`config.mk`:
```
export PLATFORM = ihp-sg13g2
export DESIGN_NAME = print_uart
export DESIGN_NICKNAME = d
export VERILOG_FILES = /design/src/rtl/print_uart.sv
export SDC_FILE = /design/constraint.sdc
export NUM_CORES = 1
export LEC_CHECK = 0
export BUFFER_PORTS_ARGS = -buffer_cell sg13g2_buf_2
export CORE_ASPECT_RATIO = 0.7
export CORE_MARGIN = 22
export CORE_UTILIZATION = 30
export DETAILED_ROUTE_END_ITERATION = 7
export GPL_TIMING_DRIVEN = 0
export SETUP_SLACK_MARGIN = 0.1
export SLEW_MARGIN = 20
export SYNTH_ARGS = -nofsm -noshare
export SYNTH_HDL_FRONTEND = slang
export SYNTH_SLANG_ARGS = --single-unit
```
`constraint.sdc`:
```
create_clock -name clk -period 3.9 [get_ports clk]
set_input_delay 0.195 -clock clk [delete_from_list [all_inputs] [get_ports clk]]
set_output_delay 0.195 -clock clk [all_outputs]
set_load 0.01 [all_outputs]
```
`src/rtl/print_uart.sv`:
```
// print_uart: word FIFO feeding an 8N1 UART transmitter, bytes sent LSB-byte first.
// Define PRINT_SKIP_NULL_EN to suppress frames for 8'h00 bytes.
module print_uart #(
  parameter int CLK_FREQ   = 50000000,
  parameter int BAUD_RATE  = 115200,
  parameter int FIFO_DEPTH = 16
) (
  input  logic        clk,
  input  logic        start,
  input  logic        print_en,
  input  logic [31:0] print_data,
  output logic        tx,
  output logic        busy,
  output logic        overflow
);

  localparam int DIV = CLK_FREQ / BAUD_RATE;
  localparam int AW  = $clog2(FIFO_DEPTH);
  localparam int CW  = (DIV > 1) ? $clog2(DIV) : 1;

  localparam logic [1:0] S_IDLE  = 2'd0;
  localparam logic [1:0] S_START = 2'd1;
  localparam logic [1:0] S_DATA  = 2'd2;
  localparam logic [1:0] S_STOP  = 2'd3;

  if (DIV < 2) begin : g_div_chk
    $error("print_uart: CLK_FREQ / BAUD_RATE must be >= 2");
  end

  logic [31:0]   mem [FIFO_DEPTH];
  logic [AW:0]   wp, rp;
  logic          empty, full, pop, push;
  logic [31:0]   head;

  logic [1:0]    state;
  logic [CW-1:0] cnt;
  logic [2:0]    bit_idx;
  logic [1:0]    byte_idx;
  logic [31:0]   shreg;
  logic          last;

  logic [31:0]   cand;
  logic          more;
  logic [1:0]    skip;
  logic [1:0]    base;

  assign empty = (wp == rp);
  assign full  = (wp[AW] != rp[AW]) && (wp[AW-1:0] == rp[AW-1:0]);
  assign pop   = (state == S_IDLE) && !empty;
  assign push  = print_en && (!full || pop);
  assign head  = mem[rp[AW-1:0]];
  assign last  = (cnt == CW'(DIV - 1));
  assign base  = (state == S_IDLE) ? 2'd0 : byte_idx + 2'd1;

  // cand holds the next byte to send in [7:0]; shifted-in zeros mark the end
  always_comb begin
    cand = (state == S_IDLE) ? head : shreg;
    skip = 2'd0;
`ifdef PRINT_SKIP_NULL_EN
    more = (cand != 32'd0);
    if (cand[7:0] != 8'd0)
      skip = 2'd0;
    else if (cand[15:8] != 8'd0)
      skip = 2'd1;
    else if (cand[23:16] != 8'd0)
      skip = 2'd2;
    else
      skip = 2'd3;
`else
    more = (state == S_IDLE) || (byte_idx != 2'd3);
`endif
  end

  always_ff @(posedge clk) begin
    if (push)
      mem[wp[AW-1:0]] <= print_data;
  end

  always_ff @(posedge clk or negedge start) begin
    if (!start) begin
      wp       <= '0;
      rp       <= '0;
      state    <= S_IDLE;
      cnt      <= '0;
      bit_idx  <= '0;
      byte_idx <= '0;
      shreg    <= '0;
      tx       <= 1'b1;
      busy     <= 1'b0;
      overflow <= 1'b0;
    end else begin
      busy <= !empty || (state != S_IDLE);
      if (push)
        wp <= wp + 1'b1;
      if (pop)
        rp <= rp + 1'b1;
      if (print_en && full && !pop)
        overflow <= 1'b1;
      unique case (state)
        S_IDLE: begin
          if (pop && more) begin
            shreg    <= cand >> {skip, 3'b000};
            byte_idx <= base + skip;
            cnt      <= '0;
            tx       <= 1'b0;
            state    <= S_START;
          end
        end
        S_START: begin
          if (last) begin
            cnt     <= '0;
            bit_idx <= '0;
            tx      <= shreg[0];
            state   <= S_DATA;
          end else begin
            cnt <= cnt + 1'b1;
          end
        end
        S_DATA: begin
          if (last) begin
            cnt   <= '0;
            shreg <= shreg >> 1;
            if (bit_idx == 3'd7) begin
              tx    <= 1'b1;
              state <= S_STOP;
            end else begin
              bit_idx <= bit_idx + 1'b1;
              tx      <= shreg[1];
            end
          end else begin
            cnt <= cnt + 1'b1;
          end
        end
        S_STOP: begin
          if (last) begin
            cnt <= '0;
            if (more) begin
              shreg    <= cand >> {skip, 3'b000};
              byte_idx <= base + skip;
              tx       <= 1'b0;
              state    <= S_START;
            end else begin
              state <= S_IDLE;
            end
          end else begin
            cnt <= cnt + 1'b1;
          end
        end
        default: state <= S_IDLE;
      endcase
    end
  end

endmodule

```
`ihp-sg13g2_excerpts/config.mk`:
```
# Excerpt of ihp-sg13g2/config.mk
# A value set with ?= is a default, which the design's own settings replace.
export DONT_USE_CELLS += \
sg13g2_lgcp_1 \
sg13g2_sighold \
sg13g2_slgcp_1 \
sg13g2_dfrbp_2
export MIN_ROUTING_LAYER    ?= Metal2
export MAX_ROUTING_LAYER    ?= Metal5
```
`ihp-sg13g2_excerpts/tech.lef`:
```
# Excerpt of ihp-sg13g2/lef/sg13g2_tech.lef
LAYER Metal2
  TYPE ROUTING ;
  DIRECTION VERTICAL ;
  PITCH 0.48 ;
  WIDTH 0.20 ;
END Metal2
LAYER Metal3
  TYPE ROUTING ;
  DIRECTION HORIZONTAL ;
  PITCH 0.42 ;
  WIDTH 0.20 ;
END Metal3
LAYER Metal4
  TYPE ROUTING ;
  DIRECTION VERTICAL ;
  PITCH 0.48 ;
  WIDTH 0.20 ;
END Metal4
LAYER Metal5
  TYPE ROUTING ;
  DIRECTION HORIZONTAL ;
  PITCH 0.42 ;
  WIDTH 0.20 ;
END Metal5
# Excerpt of ihp-sg13g2/lef/sg13g2_stdcell.lef
SITE CoreSite
  CLASS CORE ;
  SIZE 0.48 BY 3.78 ;
END CoreSite
```
`ihp-sg13g2_excerpts/setRC.tcl`:
```
# Excerpt of ihp-sg13g2/setRC.tcl
# kohm/um and pF/um, for estimates until the routed wires are extracted.
set_layer_rc -layer Metal2 -resistance 2.53519E-03 -capacitance 1.69121E-04
set_layer_rc -layer Metal3 -resistance 1.54329E-03 -capacitance 1.82832E-04
set_layer_rc -layer Metal4 -resistance 6.31424E-04 -capacitance 1.66454E-04
set_layer_rc -layer Metal5 -resistance 6.84051E-04 -capacitance 8.57431E-05
set_wire_rc -signal -resistance 2.07259E-03 -capacitance 1.73072E-04
set_wire_rc -clock -resistance 2.48603E-03 -capacitance 1.44812E-04
```
`ihp-sg13g2_excerpts/cells.lib`:
```
/* Excerpt of the cell library that the flow read, with its values unchanged. Cells: for some kinds
   of gate, the type with the most total area after synthesis (run 1). It also covers part of the
   worst setup path after layout (run 1). Delay tables are given for some arcs of that path, cut to
   the rows and columns near its slews and loads. Where several tables fit an arc's edges, the
   slowest sets its delay; tables that set no delay on this path are left out. Other cells,
   attributes and tables are omitted. */
/* ihp-sg13g2/lib/sg13g2_stdcell_typ_1p20V_25C.lib */
library (sg13g2_stdcell_typ_1p20V_25C) {
  delay_model : table_lookup;
  capacitive_load_unit (1,pf);
  leakage_power_unit : "1pW";
  time_unit : "1ns";
  voltage_unit : "1V";
  nom_temperature : 25;
  nom_voltage : 1.2;
  operating_conditions (sg13g2_stdcell_typ_1p20V_25C) {
    process : 1;
    temperature : 25;
    voltage : 1.2;
  }
  lu_table_template (TIMING_DELAY_7x7ds1) {
    variable_1 : input_net_transition;
    variable_2 : total_output_net_capacitance;
  }
  cell (sg13g2_a221oi_1) {
    area : 14.5152;
    pin (Y) {
      direction : "output";
      function : "!((A1*A2)+(B1*B2)+C1)";
      timing () {
        related_pin : "A1";
        timing_sense : negative_unate;
        timing_type : combinational;
        when : "(A2 * B1 * !B2 * !C1)";
        cell_rise (TIMING_DELAY_7x7ds1) {
          index_1 ("0.0186, 0.0966");
          index_2 ("0.0234, 0.039");
          values ( \
            "0.30735, 0.444921", \
            "0.3378, 0.475713" \
          );
        }
      }
    }
    pin (A1) {
      direction : "input";
      capacitance : 0.00296655;
    }
    pin (A2) {
      direction : "input";
      capacitance : 0.00300247;
    }
    pin (B1) {
      direction : "input";
      capacitance : 0.00292453;
    }
    pin (B2) {
      direction : "input";
      capacitance : 0.00302059;
    }
    pin (C1) {
      direction : "input";
      capacitance : 0.0028559;
    }
  }
  cell (sg13g2_buf_1) {
    area : 7.2576;
    pin (X) {
      direction : "output";
      function : "A";
      timing () {
        related_pin : "A";
        timing_sense : positive_unate;
        timing_type : combinational;
        cell_rise (TIMING_DELAY_7x7ds1) {
          index_1 ("0.0186, 0.0966, 0.174");
          index_2 ("0.0234, 0.039, 0.0648, 0.108, 0.18");
          values ( \
            "0.115315, 0.158891, 0.230819, 0.350969, 0.551218", \
            "0.149228, 0.192875, 0.26469, 0.385024, 0.585176", \
            "0.170779, 0.214343, 0.286279, 0.406452, 0.606907" \
          );
        }
      }
    }
    pin (A) {
      direction : "input";
      capacitance : 0.00226339;
    }
  }
  cell (sg13g2_buf_2) {
    area : 9.072;
    pin (X) {
      direction : "output";
      function : "A";
      timing () {
        related_pin : "A";
        timing_sense : positive_unate;
        timing_type : combinational;
        cell_rise (TIMING_DELAY_7x7ds1) {
          index_1 ("0.174, 0.3294, 0.6408");
          index_2 ("0.001, 0.0468, 0.078");
          values ( \
            "0.117733, 0.190429, 0.234213", \
            "0.152792, 0.229717, 0.272788", \
            "0.200937, 0.287749, 0.330368" \
          );
        }
      }
    }
    pin (A) {
      direction : "input";
      capacitance : 0.00261926;
    }
  }
  cell (sg13g2_buf_8) {
    area : 23.5872;
    cell_leakage_power : 692.69;
    pin (X) {
      direction : "output";
      function : "A";
      timing () {
        related_pin : "A";
        timing_sense : positive_unate;
        timing_type : combinational;
        cell_rise (TIMING_DELAY_7x7ds1) {
          index_1 ("0.0186, 0.0966");
          index_2 ("0.001, 0.1872");
          values ( \
            "0.0558704, 0.128711", \
            "0.0936785, 0.167695" \
          );
        }
      }
    }
    pin (A) {
      direction : "input";
      capacitance : 0.00856578;
    }
  }
  cell (sg13g2_dfrbpq_1) {
    area : 48.9888;
    cell_leakage_power : 510.516;
    pin (Q) {
      direction : "output";
      function : "IQ";
      timing () {
        related_pin : "CLK";
        timing_sense : non_unate;
        timing_type : rising_edge;
        cell_rise (TIMING_DELAY_7x7ds1) {
          index_1 ("0.0186, 0.0966, 0.174");
          index_2 ("0.001, 0.0234, 0.039");
          values ( \
            "0.156312, 0.221556, 0.264872", \
            "0.193883, 0.259702, 0.303134", \
            "0.219552, 0.28525, 0.328671" \
          );
        }
      }
    }
    pin (CLK) {
      direction : "input";
      capacitance : 0.00276968;
    }
    pin (D) {
      direction : "input";
      capacitance : 0.00141962;
    }
    pin (RESET_B) {
      direction : "input";
      capacitance : 0.00508666;
    }
    ff (IQ,IQN) {
      clear : "RESET_B'";
      clocked_on : "CLK";
      next_state : "D";
    }
  }
  cell (sg13g2_mux2_1) {
    area : 18.144;
    cell_leakage_power : 246.339;
    pin (X) {
      direction : "output";
      function : "(!S*A0)+(S*A1)";
    }
    pin (A0) {
      direction : "input";
      capacitance : 0.00278055;
    }
    pin (A1) {
      direction : "input";
      capacitance : 0.00288461;
    }
    pin (S) {
      direction : "input";
      capacitance : 0.00505031;
    }
  }
  cell (sg13g2_nand2b_1) {
    area : 9.072;
    cell_leakage_power : 128.618;
    pin (Y) {
      direction : "output";
      function : "!(!A_N*B)";
      timing () {
        related_pin : "B";
        timing_sense : negative_unate;
        timing_type : combinational;
        cell_fall (TIMING_DELAY_7x7ds1) {
          index_1 ("0.0966, 0.174, 0.3294, 0.6408");
          index_2 ("0.001, 0.0234");
          values ( \
            "0.0611691, 0.167966", \
            "0.0754259, 0.198831", \
            "0.0940075, 0.24977", \
            "0.118875, 0.329258" \
          );
        }
      }
    }
    pin (A_N) {
      direction : "input";
      capacitance : 0.00224218;
    }
    pin (B) {
      direction : "input";
      capacitance : 0.00302537;
    }
  }
  cell (sg13g2_o21ai_1) {
    area : 9.072;
    cell_leakage_power : 126.64;
    pin (Y) {
      direction : "output";
      function : "!((A1+A2)*B1)";
      timing () {
        related_pin : "A1";
        timing_sense : negative_unate;
        timing_type : combinational;
        cell_fall (TIMING_DELAY_7x7ds1) {
          index_1 ("0.3294, 0.6408");
          index_2 ("0.001, 0.0234");
          values ( \
            "0.11147, 0.254549", \
            "0.137592, 0.328458" \
          );
        }
      }
    }
    pin (A1) {
      direction : "input";
      capacitance : 0.00337155;
    }
    pin (A2) {
      direction : "input";
      capacitance : 0.0033406;
    }
    pin (B1) {
      direction : "input";
      capacitance : 0.00320963;
    }
  }
}
```
# ---- After elaboration in Yosys (flattened, before gate mapping)
# Memory sizes are Yosys's and may differ from the RTL's.
# Cells that the tools add are included.
dict set report word_totals {
  regBits 61
  latchBits 0
  mem_bits_rw 512
  mem_bits_ro 0
  input_bits 35
  output_inout_bits 3
  mem_count 1
}
dict set report op_classes {
  addsub 5
  n_mul 0
  div_mod_pow 0
  magnitude_cmp 0
  n_eq_ne 16
  shift 0
  n_mux 34
  bitwise_logic 0
  reduce_logical 23
}
# name depth width rd rd_clocked_by_memory_dff wr line
set mem_list {}
lappend mem_list {mem 16 32 1 0 1 30} ;# logic [31:0] mem [FIFO_DEPTH];
# cell count
set ops {}
lappend ops {{two-way mux 32 bit} 5}
lappend ops {{case mux 32 bit (3 select lines)} 1}
lappend ops {{two-way mux 2 bit} 9}
lappend ops {{two-way mux 9 bit} 2}
lappend ops {{case mux 9 bit (2 select lines)} 1}
lappend ops {{AND reduction 5 bit} 3}
lappend ops {{inequality test 2 bit (second input constant)} 7}
lappend ops {{adder 5 x 1 -> 5 bit (second input constant)} 2}
lappend ops {{adder 9 x 1 -> 9 bit (second input constant)} 1}
lappend ops {{== test 9 bit (second input constant)} 1}
lappend ops {{two-way mux 1 bit} 9}
lappend ops {{two-way mux 3 bit} 3}
lappend ops {{case mux 2 bit (4 select lines)} 1}
lappend ops {{AND reduction 4 bit} 2}
lappend ops {{logical AND 1 bit} 6}
lappend ops {{case mux 3 bit (2 select lines)} 1}
lappend ops {{nonzero test 2 bit} 3}
lappend ops {{== test 5 bit} 1}
lappend ops {{== test 2 bit (second input constant)} 2}
lappend ops {{== test 4 bit} 1}
lappend ops {{case mux 1 bit (4 select lines)} 1}
lappend ops {{case mux 2 bit (2 select lines)} 1}
lappend ops {{adder 3 x 1 -> 3 bit (second input constant)} 1}
lappend ops {{== test 3 bit (second input constant)} 1}
lappend ops {{9 further kinds} 13}

# ---- Logic depth before layout (Yosys ltp)
# Gate-level depths: netlist (run 1).
dict set report depth {
  word_depth 7
  depth_mapped 10
}

# ---- Worst setup path before layout (run 1)
# OpenSTA, ideal clock, no wires.
dict set report synth_path {
  path_type {flip-flop to flip-flop}
  from {register rp[1]}
  to {memory mem[15][22]}
  arrival_ns 1.202
  required_time_ns 3.778
  slack_ns 2.576
  path_stages_with_launch 11
  n_path_buf 5
  synth_period_minus_slack_ns 1.324
  cell_sequence {dfrbpq_1 buf_8 xor2_1 nor4_2 buf_4 a21oi_2 buf_8 nand4_1 buf_4 buf_16 mux2_1}
}
dict set report synth_between {
  elab_chain_len 7
  word_cells_on_any_way 10
}
# element line
set synth_rtl {}
lappend synth_rtl {{start, declared} 31} ;# logic [AW:0] wp, rp;
lappend synth_rtl {{start signal, assigned} 96} ;# rp <= rp + 1'b1;
lappend synth_rtl {{== test 5 bit / == test 4 bit (equally long branches)} {47, 48}}
lappend synth_rtl {{zero test 1 bit / logical AND 1 bit (equally long branches)} {49, 48}}
lappend synth_rtl {{logical AND 1 bit / zero test 1 bit (equally long branches)} {49, 50}}
lappend synth_rtl {{logical OR 1 bit *} 50} ;# assign push = print_en && (!full || pop);
lappend synth_rtl {{logical AND 1 bit *} 50}
lappend synth_rtl {{two-way mux 1 bit *} 75} ;# if (push)
lappend synth_rtl {{two-way mux 1 bit (implied by the code) *} 76} ;# mem[wp[AW-1:0]] <= print_data;
lappend synth_rtl {{end, declared} 30}
# Every way passes the cells marked *; elsewhere a longest branch is shown, timed or not.

# ---- Worst setup path after layout (run 1)
dict set report layout_path {
  from {register rp[1]}
  to {register shreg[26]}
}
dict set report layout_between {
  elab_chain_len 6
  word_cells_on_any_way 12
}
# element line
set layout_rtl {}
lappend layout_rtl {{branches (longest 6 deep; another with memory (16 x 32 bit))} n/a}
lappend layout_rtl {{end signal, assigned} 102} ;# shreg <= cand >> {skip, 3'b000};
lappend layout_rtl {{end signal, assigned} 122} ;# shreg <= shreg >> 1;
lappend layout_rtl {{end signal, assigned} 138} ;# shreg <= cand >> {skip, 3'b000};
lappend layout_rtl {{end, declared} 39} ;# logic [31:0] shreg;
# Several ways; the timed one is not identified. The select of a mux whose other input is x is not followed.
# A chain may end at the register's enable or synchronous reset.

# ---- Use of the excerpt's cells after synthesis (run 1)
# cell count total_area_um2
set synth_cell_usage {}
lappend synth_cell_usage {dfrbpq_1 573 28070.6}
lappend synth_cell_usage {mux2_1 615 11158.6}
lappend synth_cell_usage {buf_8 48 1132.2}
lappend synth_cell_usage {o21ai_1 102 925.3}
lappend synth_cell_usage {buf_1 102 740.3}
lappend synth_cell_usage {nand2b_1 55 499.0}
lappend synth_cell_usage {buf_2 47 426.4}
lappend synth_cell_usage {a221oi_1 24 348.4}
lappend synth_cell_usage {{types not in the excerpt (28)} 372 6653.0}
lappend synth_cell_usage {total 1938 49953.6}

# ---- Slew, load and delay along the final worst setup path (run 1)
# Extracted parasitics: loads include the wires, and delays are computed at the effective capacitance, not at the whole load.
dict set report layout_path_start {
  path_type {flip-flop to flip-flop}
  launch_clk_at_ns 0.3408
}
# cell arc edges input_wire_delay_ns input_transition_ns load_cap_pF arc_delay_ns
set layout_path_arcs {}
lappend layout_path_arcs {dfrbpq_1 CLK->Q rise->rise 0.0000 0.0252 0.0111 0.1890}
lappend layout_path_arcs {buf_8 A->X rise->rise 0.0001 0.0544 0.0200 0.0806}
lappend layout_path_arcs {buf_4 A->X rise->rise 0.0004 0.0248 0.0400 0.1056}
lappend layout_path_arcs {buf_1 A->X rise->rise 0.0007 0.0547 0.0842 0.2970}
lappend layout_path_arcs {buf_4 A->X rise->rise 0.0006 0.3446 0.0540 0.2367}
lappend layout_path_arcs {buf_1 A->X rise->rise 0.0005 0.0786 0.1182 0.4027}
lappend layout_path_arcs {buf_4 A->X rise->rise 0.0031 0.4824 0.0282 0.2435}
lappend layout_path_arcs {buf_1 A->X rise->rise 0.0006 0.0618 0.1379 0.4442}
lappend layout_path_arcs {buf_2 A->X rise->rise 0.0171 0.5600 0.0778 0.3131}
lappend layout_path_arcs {buf_1 A->X rise->rise 0.0047 0.1673 0.0643 0.2816}
lappend layout_path_arcs {nand2b_1 B->Y rise->fall 0.0032 0.2661 0.0044 0.1082}
lappend layout_path_arcs {a221oi_1 A1->Y fall->rise 0.0000 0.0668 0.0264 0.3522}
lappend layout_path_arcs {o21ai_1 A1->Y rise->fall 0.0009 0.3860 0.0034 0.1323}
dict set report layout_capture {
  arrival_ns 3.5594
  required_time_ns 4.0991
  slack_ns 0.5397
}

==> reports/summary.txt, run 1 <==
HPWL after DPL -> 94000 um
DRC Markers -> 0
CP Launch Type -> flop
Min cycle time layout -> 3360 ps
Reg2Reg Depth -> 12
Placed insts -> 2614
Unique masters post-synth -> 36
Synth Instances -> 1938
Iteration-0 DRC Markers -> 790
WHS Endpoint -> overflow
Seq/Total Area, Yosys -> 56.2%
Core area -> 0.166 mm2
Crit-path slowest cell -> buf_1
Worst hold stages -> 3
Final GP Congestion -> 0.464
Cts hold-fix bufs -> 0
I/O Buffers -> 5
Root Driver -> buf_16
Complex-gate fraction of the synthesized area -> 3.32%
Ant diodes -> 0
CP bufs+invs -> 9
R2R Path End -> shreg[26]
Synth Flop Type -> dfrbpq_1
Peak Freq -> 298 MHz
Mapped Area -> 0.0500 mm2
IR drop worst, VDD -> 6.46 mV
Worst r2r src -> rp[1]
Max-cap violations -> 0
Most frequent CP cell -> buf_1
Crit-path cells -> buf_8, buf_4, buf_1, buf_4, buf_1, buf_4, buf_1, buf_2, buf_1, nand2b_1, a221oi_1, o21ai_1
Main combinational cell family by area after synthesis -> multiplexers
Worst Min Path Start -> print_en
Final Slew Violations -> 0
Xor/xnor share of the synthesized area -> 0.465%
Pwr/cell area -> 362 mW/mm2
Vias after detailed routing -> 16.6k
Setup crit end kind -> flop
Worst-Skew Late Latency -> 340 ps
Tot GR Track Use -> 7.53%
Tapcells -> 0
First-pass DRT Iterations -> 4
Leakage Power -> 7110 nW
Setup violations, final -> 0
CTS tree -> built
Final wirelength -> 120000 um
First-pass GRT wire length -> 165000 um
CTS Sinks -> 573
CTS Buf Count -> 89
Worst reg-to-reg setup slack -> 540 ps
Pwr Total -> 21.4 mW
Die ar. -> 0.205 mm2
Non-Filler Instances -> 2712
Die Width -> 532 um
Top delay family on crit path -> buffers and inverters
Worst-Margin Slew -> 748 ps
Height of the die -> 385 um
Top-Level Pins -> 38
Most frequent cells in the layout -> mux2_1 (615), dfrbpq_1 (573), tiehi (512), buf_1 (262), buf_16 (103)
Number of gates resized after CTS -> 0
Critical path required time -> 4100 ps
Ys Warns -> 1
RSZ-0062 raised after global routing -> no
Status -> complete, but fails checks
Worst stage delay on the critical path -> 440 ps
Most common cell after layout, fill and taps aside -> mux2_1
Mux contribution to synthesized area -> 29.8%
Routed Antenna Nets -> 0
Mean post-synth cell area -> 25.8 um2
Gr ovfl total -> 0
Final hold viol count -> 0
CP arrival -> 3560 ps
Worst hold path class -> in -> reg
Wire per inst -> 44.2 um
WS Path Type -> reg -> reg
CTS clock-pin slew for the worst setup and hold paths -> 30 ps
Failing checks -> max-fanout violations
Initial Utilization -> 30.1%
Skew final -> 22.4 ps
Max-fanout violation count -> 1
Synthesized flop and latch total -> 573
Vias in the first global route -> 18.1k
Total Nets Final -> 2740
Critical-path maximum fanout -> 8
Final TNS setup -> 0 ps
Setup bufs post-CTS -> 0
Cell Rows -> 90
Relative slew slack -> 70.2%
Ratio of cells with drive above 1 in the final layout -> 8.89%
H-Tree Depth -> 4
Initial antenna violation count -> 1
Simple-Gate Fraction of Synth Area -> 4.03%
Crit share post-route -> 86.2%
Largest net degree at the start of global routing -> 17
Vias per cell -> 6.13
Area Overhead vs Synth -> 18.7%
Max clock buf depth -> 3
[flip-flops by register name (all words and copies together) (netlist names)]
name      cells
cnt           9
wp            5
overflow      1
mem         512
shreg        32
tx            1
state         2
rp            5
busy          1
bit_idx       3
byte_idx      2
[cells in the mapped netlist (all sizes together) (4+ instances only)]
master    n  share of area (%)
and2     11               0.20
mux4     98                7.5
nand3    41               0.74
xnor2    12               0.35
xor2      4               0.12
nand2b   55                1.0
nand2    28               0.41
a221oi   24               0.70
o21ai   102                1.9
or3       5               0.13
and4      4               0.12
dfrbpq  573                 56
nand4     5               0.11
a21oi    23               0.45
nor2b     7               0.13
a22oi    11               0.24
nor3      4              0.073
nor2     53               0.78
or2       4              0.073
and3      5               0.13
buf     234                6.0
mux2    615                 22
inv      11               0.12
[through the flow]
stage | area [um2] | hold WS (ps) | worst slack, ps | util, %
6_report | 59300 | 60.7 | 540 | 35.8
3_5_place_dp | 54900 | 279 | 598 | 33.1
3_3_place_gp | 53700 | 274 | 1850 | 32.4
4_1_cts | 59300 | 2.72 | 558 | 35.8
5_1_grt | 59300 | 9.72 | 371 | 35.8
2_1_floorplan | 53700 | 264 | 2580 | -
[cells by family after synthesis]
kind of cell              count (synthesis)
muxes                                   713
DFF                                     573
buffers and inverters                   245
and+or+nand+nor                         227
AOI/OAI and AO/OA                       163
xor gates and xnor gates                 16
other                                     1
[layout make-up]
type / count / area, um2
clock buffer: 98 / 4420
tie: 512 / 3720
multi-input combinational: 1119 / 18800
timing repair buffer: 165 / 1210
sequential: 573 / 28100
inverter: 11 / 59.9
buffer: 234 / 3020
fill: 9948 / 106000
[worst register-to-register path: cells and delay by family (launching register included)]
| family | cells | stage delay [ps] |
|---|---|---|
| AO/OA/AOI/OAI | 2 | 480 |
| flip-flops | 1 | 190 |
| AND/OR/NAND/NOR | 1 | 110 |
| buffers and inverters | 9 | 2440 |
[layer usage]
| metal | wire length (um) | GRT usage (%) |
|---|---|---|
| Metal2 | 48700 | 13.6 |
| Metal3 | 68800 | 15.8 |
| Metal5 | 1060 | 0.242 |
| Metal4 | 1420 | 0.0975 |
[worst max path at each step]
stage | endpoint | slack [ps] | start | cells past startpoint
CTS | shreg[26] | 560 | rp[1] | 12
floorplan | mem[15][22] | 2580 | rp[1] | 10
finish | shreg[26] | 540 | rp[1] | 12
global placement | shreg[26] | 1850 | rp[2] | 7
detailed placement | shreg[29] | 600 | rp[1] | 12
global route | shreg[26] | 370 | rp[1] | 12
[power by group]
part | total [mW] | internal [mW] | switching, mW
Sequential | 12.3 | 11.4 | 0.846
Combinational | 3.63 | 2.36 | 1.27
Clock | 5.53 | 3.63 | 1.90
(Power assumes the default switching activity.)
==> run 2: changes to the inputs <==
--- a/config.mk
+++ b/config.mk
@@ -5,12 +5,14 @@
 export SDC_FILE = /design/constraint.sdc
 export NUM_CORES = 1
 export LEC_CHECK = 0
+export ABC_AREA = 1
 export BUFFER_PORTS_ARGS = -buffer_cell sg13g2_buf_2
 export CORE_ASPECT_RATIO = 0.7
 export CORE_MARGIN = 22
 export CORE_UTILIZATION = 30
 export DETAILED_ROUTE_END_ITERATION = 7
 export GPL_TIMING_DRIVEN = 0
+export RECOVER_POWER = 50
 export SETUP_SLACK_MARGIN = 0.1
 export SLEW_MARGIN = 20
 export SYNTH_ARGS = -nofsm -noshare
==> reports/summary.txt, run 2 <==
Ratio of cells with drive above 1 in the final layout -> 13.5% (was 8.89%)
Worst-Skew Late Latency -> 350 ps (was 340 ps)
Max-fanout violation count -> 2 (was 1)
Status -> complete, but fails checks (unchanged)
Worst reg-to-reg setup slack -> 490 ps (was 540 ps)
Largest net degree at the start of global routing -> 17 (unchanged)
Pwr/cell area -> 339 mW/mm2 (was 362 mW/mm2)
DRC Markers -> 0 (unchanged)
H-Tree Depth -> 4 (unchanged)
Non-Filler Instances -> 4447 (was 2712)
Vias after detailed routing -> 27.8k (was 16.6k)
Die ar. -> 0.231 mm2 (was 0.205 mm2)
CP bufs+invs -> 7 (was 9)
Fill cells -> 12.2k (was 9948)
Final hold viol count -> 0 (unchanged)
CP arrival -> 3640 ps (was 3560 ps)
RSZ-0062 raised after global routing -> no (unchanged)
Final wirelength -> 194000 um (was 120000 um)
Final TNS setup -> 0 ps (unchanged)
CTS Buf Count -> 89 (unchanged)
Vias per cell -> 6.25 (was 6.13)
Setup crit end kind -> flop (unchanged)
Tot GR Track Use -> 10.6% (was 7.53%)
Mean post-synth cell area -> 16.2 um2 (was 25.8 um2)
Top cell type's share of synthesized area -> 49.3% (was 56.2%)
Max clock buf depth -> 3 (unchanged)
WHS Endpoint -> mem[14][30] (was overflow)
I/O Buffers -> 5 (unchanged)
CTS Sinks -> 573 (unchanged)
Worst hold stages -> 3 (unchanged)
Worst-Margin Slew -> 1030 ps (was 748 ps)
CTS clock-pin slew for the worst setup and hold paths -> 30 ps (about the same)
Area Overhead vs Synth -> 16.3% (was 18.7%)
Synth Flop Type -> dfrbpq_1 (unchanged)
Worst Min Path Start -> print_data[30] (was print_en)
Height of the die -> 408 um (was 385 um)
Worst stage delay on the critical path -> 740 ps (was 440 ps)
Synth top area cells -> dfrbpq_1 (49%), nand2_1 (9.7%), nand3_1 (8.8%) (was dfrbpq_1 (56%), mux2_1 (22%), mux4_1 (7.5%))
Gr ovfl total -> 0 (unchanged)
Crit-path cells -> buf_1, buf_1, xnor2_1, nand2_1, nor2_1, nand2_1, nand3_1, nor2_1, buf_8, buf_16, buf_1, buf_16, buf_1, nand3_1, nand2_2 (was buf_8, buf_4, buf_1, buf_4, buf_1, buf_4, buf_1, buf_2, buf_1, nand2b_1, a221oi_1, o21ai_1)
Unique masters post-synth -> 28 (was 36)
Vias in the first global route -> 27.2k (was 18.1k)
CTS tree -> built (unchanged)
Iteration-0 DRC Markers -> 2257 (was 790)
Synthesized flop and latch total -> 573 (unchanged)
Top delay family on crit path -> buffers and inverters (unchanged)
Core area -> 0.189 mm2 (was 0.166 mm2)
Initial antenna violation count -> 1 (unchanged)
Relative slew slack -> 59.0% (was 70.2%)
Cell Rows -> 96 (was 90)
Worst hold path class -> in -> reg (unchanged)
Placed insts -> 4314 (was 2614)
Final GP Congestion -> 0.524 (was 0.464)
CP Launch Type -> flop (unchanged)
Ys Warns -> 1 (unchanged)
Seq/Total Area, Yosys -> 49.3% (was 56.2%)
Crit share post-route -> 87.4% (was 86.2%)
Reg2Reg Depth -> 15 (was 12)
Hold_ws -> 72.0 ps (was 60.7 ps)
First-pass DRT Iterations -> 5 (was 4)
Peak Freq -> 293 MHz (was 298 MHz)
Final Slew Violations -> 0 (unchanged)
Initial Utilization -> 30.1% (about the same)
Most frequent cells in the layout -> nand2_1 (799), dfrbpq_1 (573), nand3_1 (550), tiehi (512), buf_1 (400) (was mux2_1 (615), dfrbpq_1 (573), tiehi (512), buf_1 (262), buf_16 (103))
Tapcells -> 0 (unchanged)
Skew final -> 19.7 ps (was 22.4 ps)
Synth top cells by count -> nand2_1 (764), dfrbpq_1 (573), nand3_1 (550), nand2_2 (335), o21ai_1 (289) (was mux2_1 (615), dfrbpq_1 (573), buf_1 (102), o21ai_1 (102), mux4_1 (98))
Total Nets Final -> 4467 (was 2740)
Root Driver -> buf_16 (unchanged)
Routed Antenna Nets -> 0 (unchanged)
WS Path Type -> reg -> reg (unchanged)
HPWL after DPL -> 154000 um (was 94000 um)
First-pass GRT wire length -> 259000 um (was 165000 um)
Die Width -> 565 um (was 532 um)
Largest register FFs -> 512 (unchanged)
Top-Level Pins -> 38 (unchanged)
Min cycle time layout -> 3410 ps (was 3360 ps)
R2R Path End -> mem[12][1] (was shreg[26])
Worst r2r src -> rp[3] (was rp[1])
Setup violations, final -> 0 (unchanged)
Critical-path maximum fanout -> 8 (unchanged)
Wire per inst -> 43.5 um (was 44.2 um)
Most common cell after layout, fill and taps aside -> nand2_1 (was mux2_1)
Mapped Area -> 0.0569 mm2 (was 0.0500 mm2)
Crit-path slowest cell -> buf_1 (unchanged)
Max-cap violations -> 0 (unchanged)
Failing checks -> max-fanout violations (unchanged)
Number of gates resized after CTS -> 0 (unchanged)
Most frequent CP cell -> buf_1 (unchanged)
Synth Instances -> 3508 (was 1938)
Critical path required time -> 4130 ps (was 4100 ps)
Count leader, synth -> nand2_1 (was mux2_1)
Leakage Power -> 8050 nW (was 7110 nW)
Post-synth top area cell -> dfrbpq_1 (unchanged)
IR drop worst, VDD -> 15.6 mV (was 6.46 mV)
==> run 2: cell type report <==
type / count / area [um2] / area share (%)
plain buffers: 307 / 4980 / 7.53
flip-flops and latches: 573 / 28100 / 42.4
inverters: 119 / 651 / 0.984
repair buffers: 322 / 2580 / 3.90
diodes: 8 / 43.5 / 0.0658
multi-input cells: 2508 / 21700 / 32.8
tie cells: 512 / 3720 / 5.61
clock buffers: 98 / 4420 / 6.68
==> run 2: cells by family (layout without fill, tap and decap cells) <==
logic type,count (synthesis),in the layout,synth area share (%)
buffers and inverters,426,846,12.2
XOR/XNOR,11,11,0.281
flip-flops,573,573,49.3
other,1,520,0.0128
AO/OA/AOI/OAI,452,452,7.25
AND/OR/NAND/NOR,2045,2045,30.9
==> run 2: worst min-delay path: cells and delay by family <==
family | cells | cell delay [ps]
AND/OR/NAND/NOR | 2 | 100
buffers and inverters | 1 | 70
==> run 2: per-layer routing <==
metal,vias up,wire [um],track usage [%]
Metal5,-,5000,0.788
Metal4,163,12700,0.781
Metal3,1356,103000,20.9
Metal2,13100,72900,19.9
Metal1,13200,-,-
==> run 2: how the worst max path moves through the flow <==
stage,startpoint,endpoint,slack [ps],cells after the start
2_1_floorplan,rp[3],mem[0][10],2680,12
3_3_place_gp,rp[1],shreg[20],1850,10
3_5_place_dp,rp[3],mem[12][1],600,15
4_1_cts,rp[3],mem[12][1],600,15
5_1_grt,rp[3],mem[12][1],350,15
6_report,rp[3],mem[12][1],490,15
==> run 2: repair_timing <==
| action | in CTS | in global routing |
|---|---|---|
| hold endpoints to repair | 27 | 0 |
| setup buffers | 0 | 0 |
| hold buffers | 27 | 0 |
| endpoints found under the setup margin | 0 | 0 |
==> run 2: power breakdown <==
part           total [mW]  internal [mW]  switching (mW)
clock                5.62           3.63            1.98
combinational        4.63           1.95            2.67
sequential           12.2           11.3           0.972
==> run 2: per-stage QoR <==
step | utilization, % | total power, mW | setup WS (ps) | cell area (um2)
finish | 35.1 | 22.5 | 490 | 66200
global route | 35.0 | 23.1 | 351 | 66200
CTS | 35.8 | 22.5 | 596 | 67600
detailed placement | 33.2 | 16.9 | 600 | 62800
global placement | 32.1 | 16.5 | 1850 | 60700
floorplan | - | 15.1 | 2680 | 60600
==> run 3: changes to the inputs <==
--- a/config.mk
+++ b/config.mk
@@ -9,9 +9,10 @@
 export BUFFER_PORTS_ARGS = -buffer_cell sg13g2_buf_2
 export CORE_ASPECT_RATIO = 0.7
 export CORE_MARGIN = 22
-export CORE_UTILIZATION = 30
+export CORE_UTILIZATION = 65
 export DETAILED_ROUTE_END_ITERATION = 7
 export GPL_TIMING_DRIVEN = 0
+export PLACE_DENSITY = 0.85
 export RECOVER_POWER = 50
 export SETUP_SLACK_MARGIN = 0.1
 export SLEW_MARGIN = 20
==> reports/summary.txt, run 3 (synthesis gave the netlist of run 2 again) <==
Setup violations, final -> 0 (unchanged)
WL Metal4 -> 23600 um (was 12700 um)
Area Overhead vs Synth -> 15.5% (was 16.3%)
R2R Path End -> mem[2][20] (was mem[12][1])
Most common cell after layout, fill and taps aside -> nand2_1 (unchanged)
First-pass GRT wire length -> 248000 um (was 259000 um)
Cell Rows -> 65 (was 96)
Crit share post-route -> 87.7% (was 87.4%)
Max-fanout violation count -> 1 (was 2)
Sw Ratio -> 24.7% (was 25.0%)
Routed Antenna Nets -> 0 (unchanged)
Worst-Skew Late Latency -> 330 ps (was 350 ps)
Worst reg-to-reg setup slack -> 480 ps (was 490 ps)
Final wirelength -> 181000 um (was 194000 um)
Height of the die -> 292 um (was 408 um)
CTS clock-pin slew for the worst setup and hold paths -> 30 ps (about the same)
Final hold viol count -> 0 (unchanged)
RSZ-0062 raised after global routing -> no (unchanged)
Clock power frac -> 24.8% (was 25.0%)
Crit-path slowest cell -> dlygate4sd3_1 (was buf_1)
Vias per cell -> 6.64 (was 6.25)
Die ar. -> 0.116 mm2 (was 0.231 mm2)
Skew final -> 5.71 ps (was 19.7 ps)
Vias in the first global route -> 27.7k (was 27.2k)
Min cycle time layout -> 3420 ps (was 3410 ps)
Worst stage delay on the critical path -> 520 ps (was 740 ps)
Peak Freq -> 292 MHz (was 293 MHz)
Initial Utilization -> 65.6% (was 30.1%)
Worst hold path class -> in -> reg (unchanged)
Final TNS setup -> 0 ps (unchanged)
Metal2 Wirelength -> 65100 um (was 72900 um)
Number of gates resized after CTS -> 0 (unchanged)
Most frequent cells in the layout -> nand2_1 (794), dfrbpq_1 (573), nand3_1 (550), tiehi (512), buf_1 (408) (was nand2_1 (799), dfrbpq_1 (573), nand3_1 (550), tiehi (512), buf_1 (400))
CTS Sinks -> 573 (unchanged)
DRC Markers -> 0 (unchanged)
Worst-Margin Slew -> 889 ps (was 1030 ps)
Critical-path maximum fanout -> 8 (unchanged)
Pint -> 16.8 mW (about the same)
Pwr Total -> 22.3 mW (was 22.5 mW)
Top-Level Pins -> 38 (unchanged)
Reg power frac -> 54.9% (was 54.4%)
Tapcells -> 0 (unchanged)
Relative slew slack -> 64.5% (was 59.0%)
Most frequent CP cell -> buf_1 (unchanged)
Ant diodes -> 0 (was 8)
Crit-path cells -> buf_1, buf_1, xnor2_1, nand2_1, nor2_1, nand2_1, nand3_1, nor2b_1, buf_1, dlygate4sd3_1, buf_1, dlygate4sd3_1, buf_1, nand3_1, nand2_1 (was buf_1, buf_1, xnor2_1, nand2_1, nor2_1, nand2_1, nand3_1, nor2_1, buf_8, buf_16, buf_1, buf_16, buf_1, nand3_1, nand2_2)
IR drop worst, VDD -> 12.7 mV (was 15.6 mV)
Max-cap violations -> 0 (unchanged)
Leakage Power -> 1780 nW (was 8050 nW)
Max clock buf depth -> 3 (unchanged)
Largest register FFs -> 512 (unchanged)
Wire per inst -> 41.0 um (was 43.5 um)
Core area -> 0.0868 mm2 (was 0.189 mm2)
Critical path required time -> 4110 ps (was 4130 ps)
HPWL after DPL -> 140000 um (was 154000 um)
Initial antenna violation count -> 0 (was 1)
CTS Buf Count -> 89 (unchanged)
Gr ovfl total -> 0 (unchanged)
Total Nets Final -> 4449 (was 4467)
CP Launch Type -> flop (unchanged)
Failing checks -> max-fanout violations (unchanged)
I/O Buffers -> 5 (unchanged)
H-Tree Depth -> 4 (unchanged)
Final Slew Violations -> 0 (unchanged)
Largest net degree at the start of global routing -> 17 (unchanged)
CP arrival -> 3630 ps (was 3640 ps)
Status -> complete, but fails checks (unchanged)
First-pass DRT Iterations -> 5 (unchanged)
Metal3 WL -> 83100 um (was 103000 um)
Pwr/cell area -> 340 mW/mm2 (was 339 mW/mm2)
Worst r2r src -> rp[3] (unchanged)
Logic pwr share -> 20.4% (was 20.6%)
Worst setup path start -> rp[3] (unchanged)
Root Driver -> buf_16 (unchanged)
Final GP Congestion -> 0.562 (was 0.524)
Worst Setup EP -> mem[2][20] (was mem[12][1])
WS Path Type -> reg -> reg (unchanged)
Psw -> 5.51 mW (was 5.62 mW)
Setup crit end kind -> flop (unchanged)
CTS tree -> built (unchanged)
Vias after detailed routing -> 29.3k (was 27.8k)
Reg2Reg Depth -> 15 (unchanged)
Tot GR Track Use -> 19.9% (was 10.6%)
Ratio of cells with drive above 1 in the final layout -> 13.5% (about the same)
Iteration-0 DRC Markers -> 3403 (was 2257)
Die Width -> 398 um (was 565 um)
[run 3: cell count changes in the layout (fill, tap and decap cells not counted)]
cell	previous run	this run
antennanp	8	0
buf_8	84	79
nand2_2	300	305
dlygate4sd3_1	36	15
nand2_1	799	794
buf_1	400	408
[run 3: area by class of cell]
type,instances,area [um2]
fill,3812,21000
buffer,307,4880
sequential,573,28100
clock buffer,98,4420
tie,512,3720
multi-input combinational,2508,21700
inverter,119,651
timing repair buffer,304,2280
[run 3: how the worst min path moves through the flow]
stage	start	to	depth (start not counted)
CTS	print_data[29]	mem[0][29]	3
finish	print_data[16]	mem[0][16]	3
global route	print_data[29]	mem[0][29]	3
global placement	bit_idx[1]	bit_idx[1]	2
floorplan	bit_idx[1]	bit_idx[1]	2
detailed placement	mem[12][31]	mem[12][31]	2
[run 3: metrics by stage]
stage                     hold WS, ps  area [um2]  instances  util (%)  worst slack (ps)
final                            55.4       65800       4421      75.8               478
after global routing             4.77       65800       4421      75.8               362
after CTS                        1.68       67300       4420      77.6               710
after detailed placement          276       62800       4315      72.3               769
after global placement            270       60700       4024      69.9              1990
after floorplan                   261       60600       4019         -              2680
[run 3: critical path: cells and delay by family (launching register included)]
| family | cells | cell delay, ps |
|---|---|---|
| buffers and inverters | 7 | 2360 |
| and+or+nand+nor | 7 | 580 |
| xor gates and xnor gates | 1 | 180 |
| DFF | 1 | 170 |
[run 3: repair_timing]
| item | in CTS | in global routing |
|---|---|---|
| hold endpoints to repair | 7 | 1 |
| hold buffers | 7 | 1 |
| setup buffers | 0 | 0 |
[run 3: routing by layer]
| layer | track usage (%) | up-vias | part of all wire, % |
|---|---|---|---|
| Metal3 | 33.9 | 2462 | 46 |
| Metal4 | 4.05 | 402 | 13 |
| Metal1 | - | 13200 | - |
| Metal5 | 2.86 | - | 5.2 |
| Metal2 | 39.2 | 13300 | 36 |
[run 3: power groups by stage]
stage | logic, mW | registers (mW) | clock network, mW
floorplan | 3.23 | 11.9 | 0
global placement | 4.16 | 12.2 | 0
detailed placement | 4.54 | 12.2 | 0
CTS | 4.60 | 12.2 | 5.45
global route | 4.83 | 12.3 | 5.66
finish | 4.55 | 12.3 | 5.53
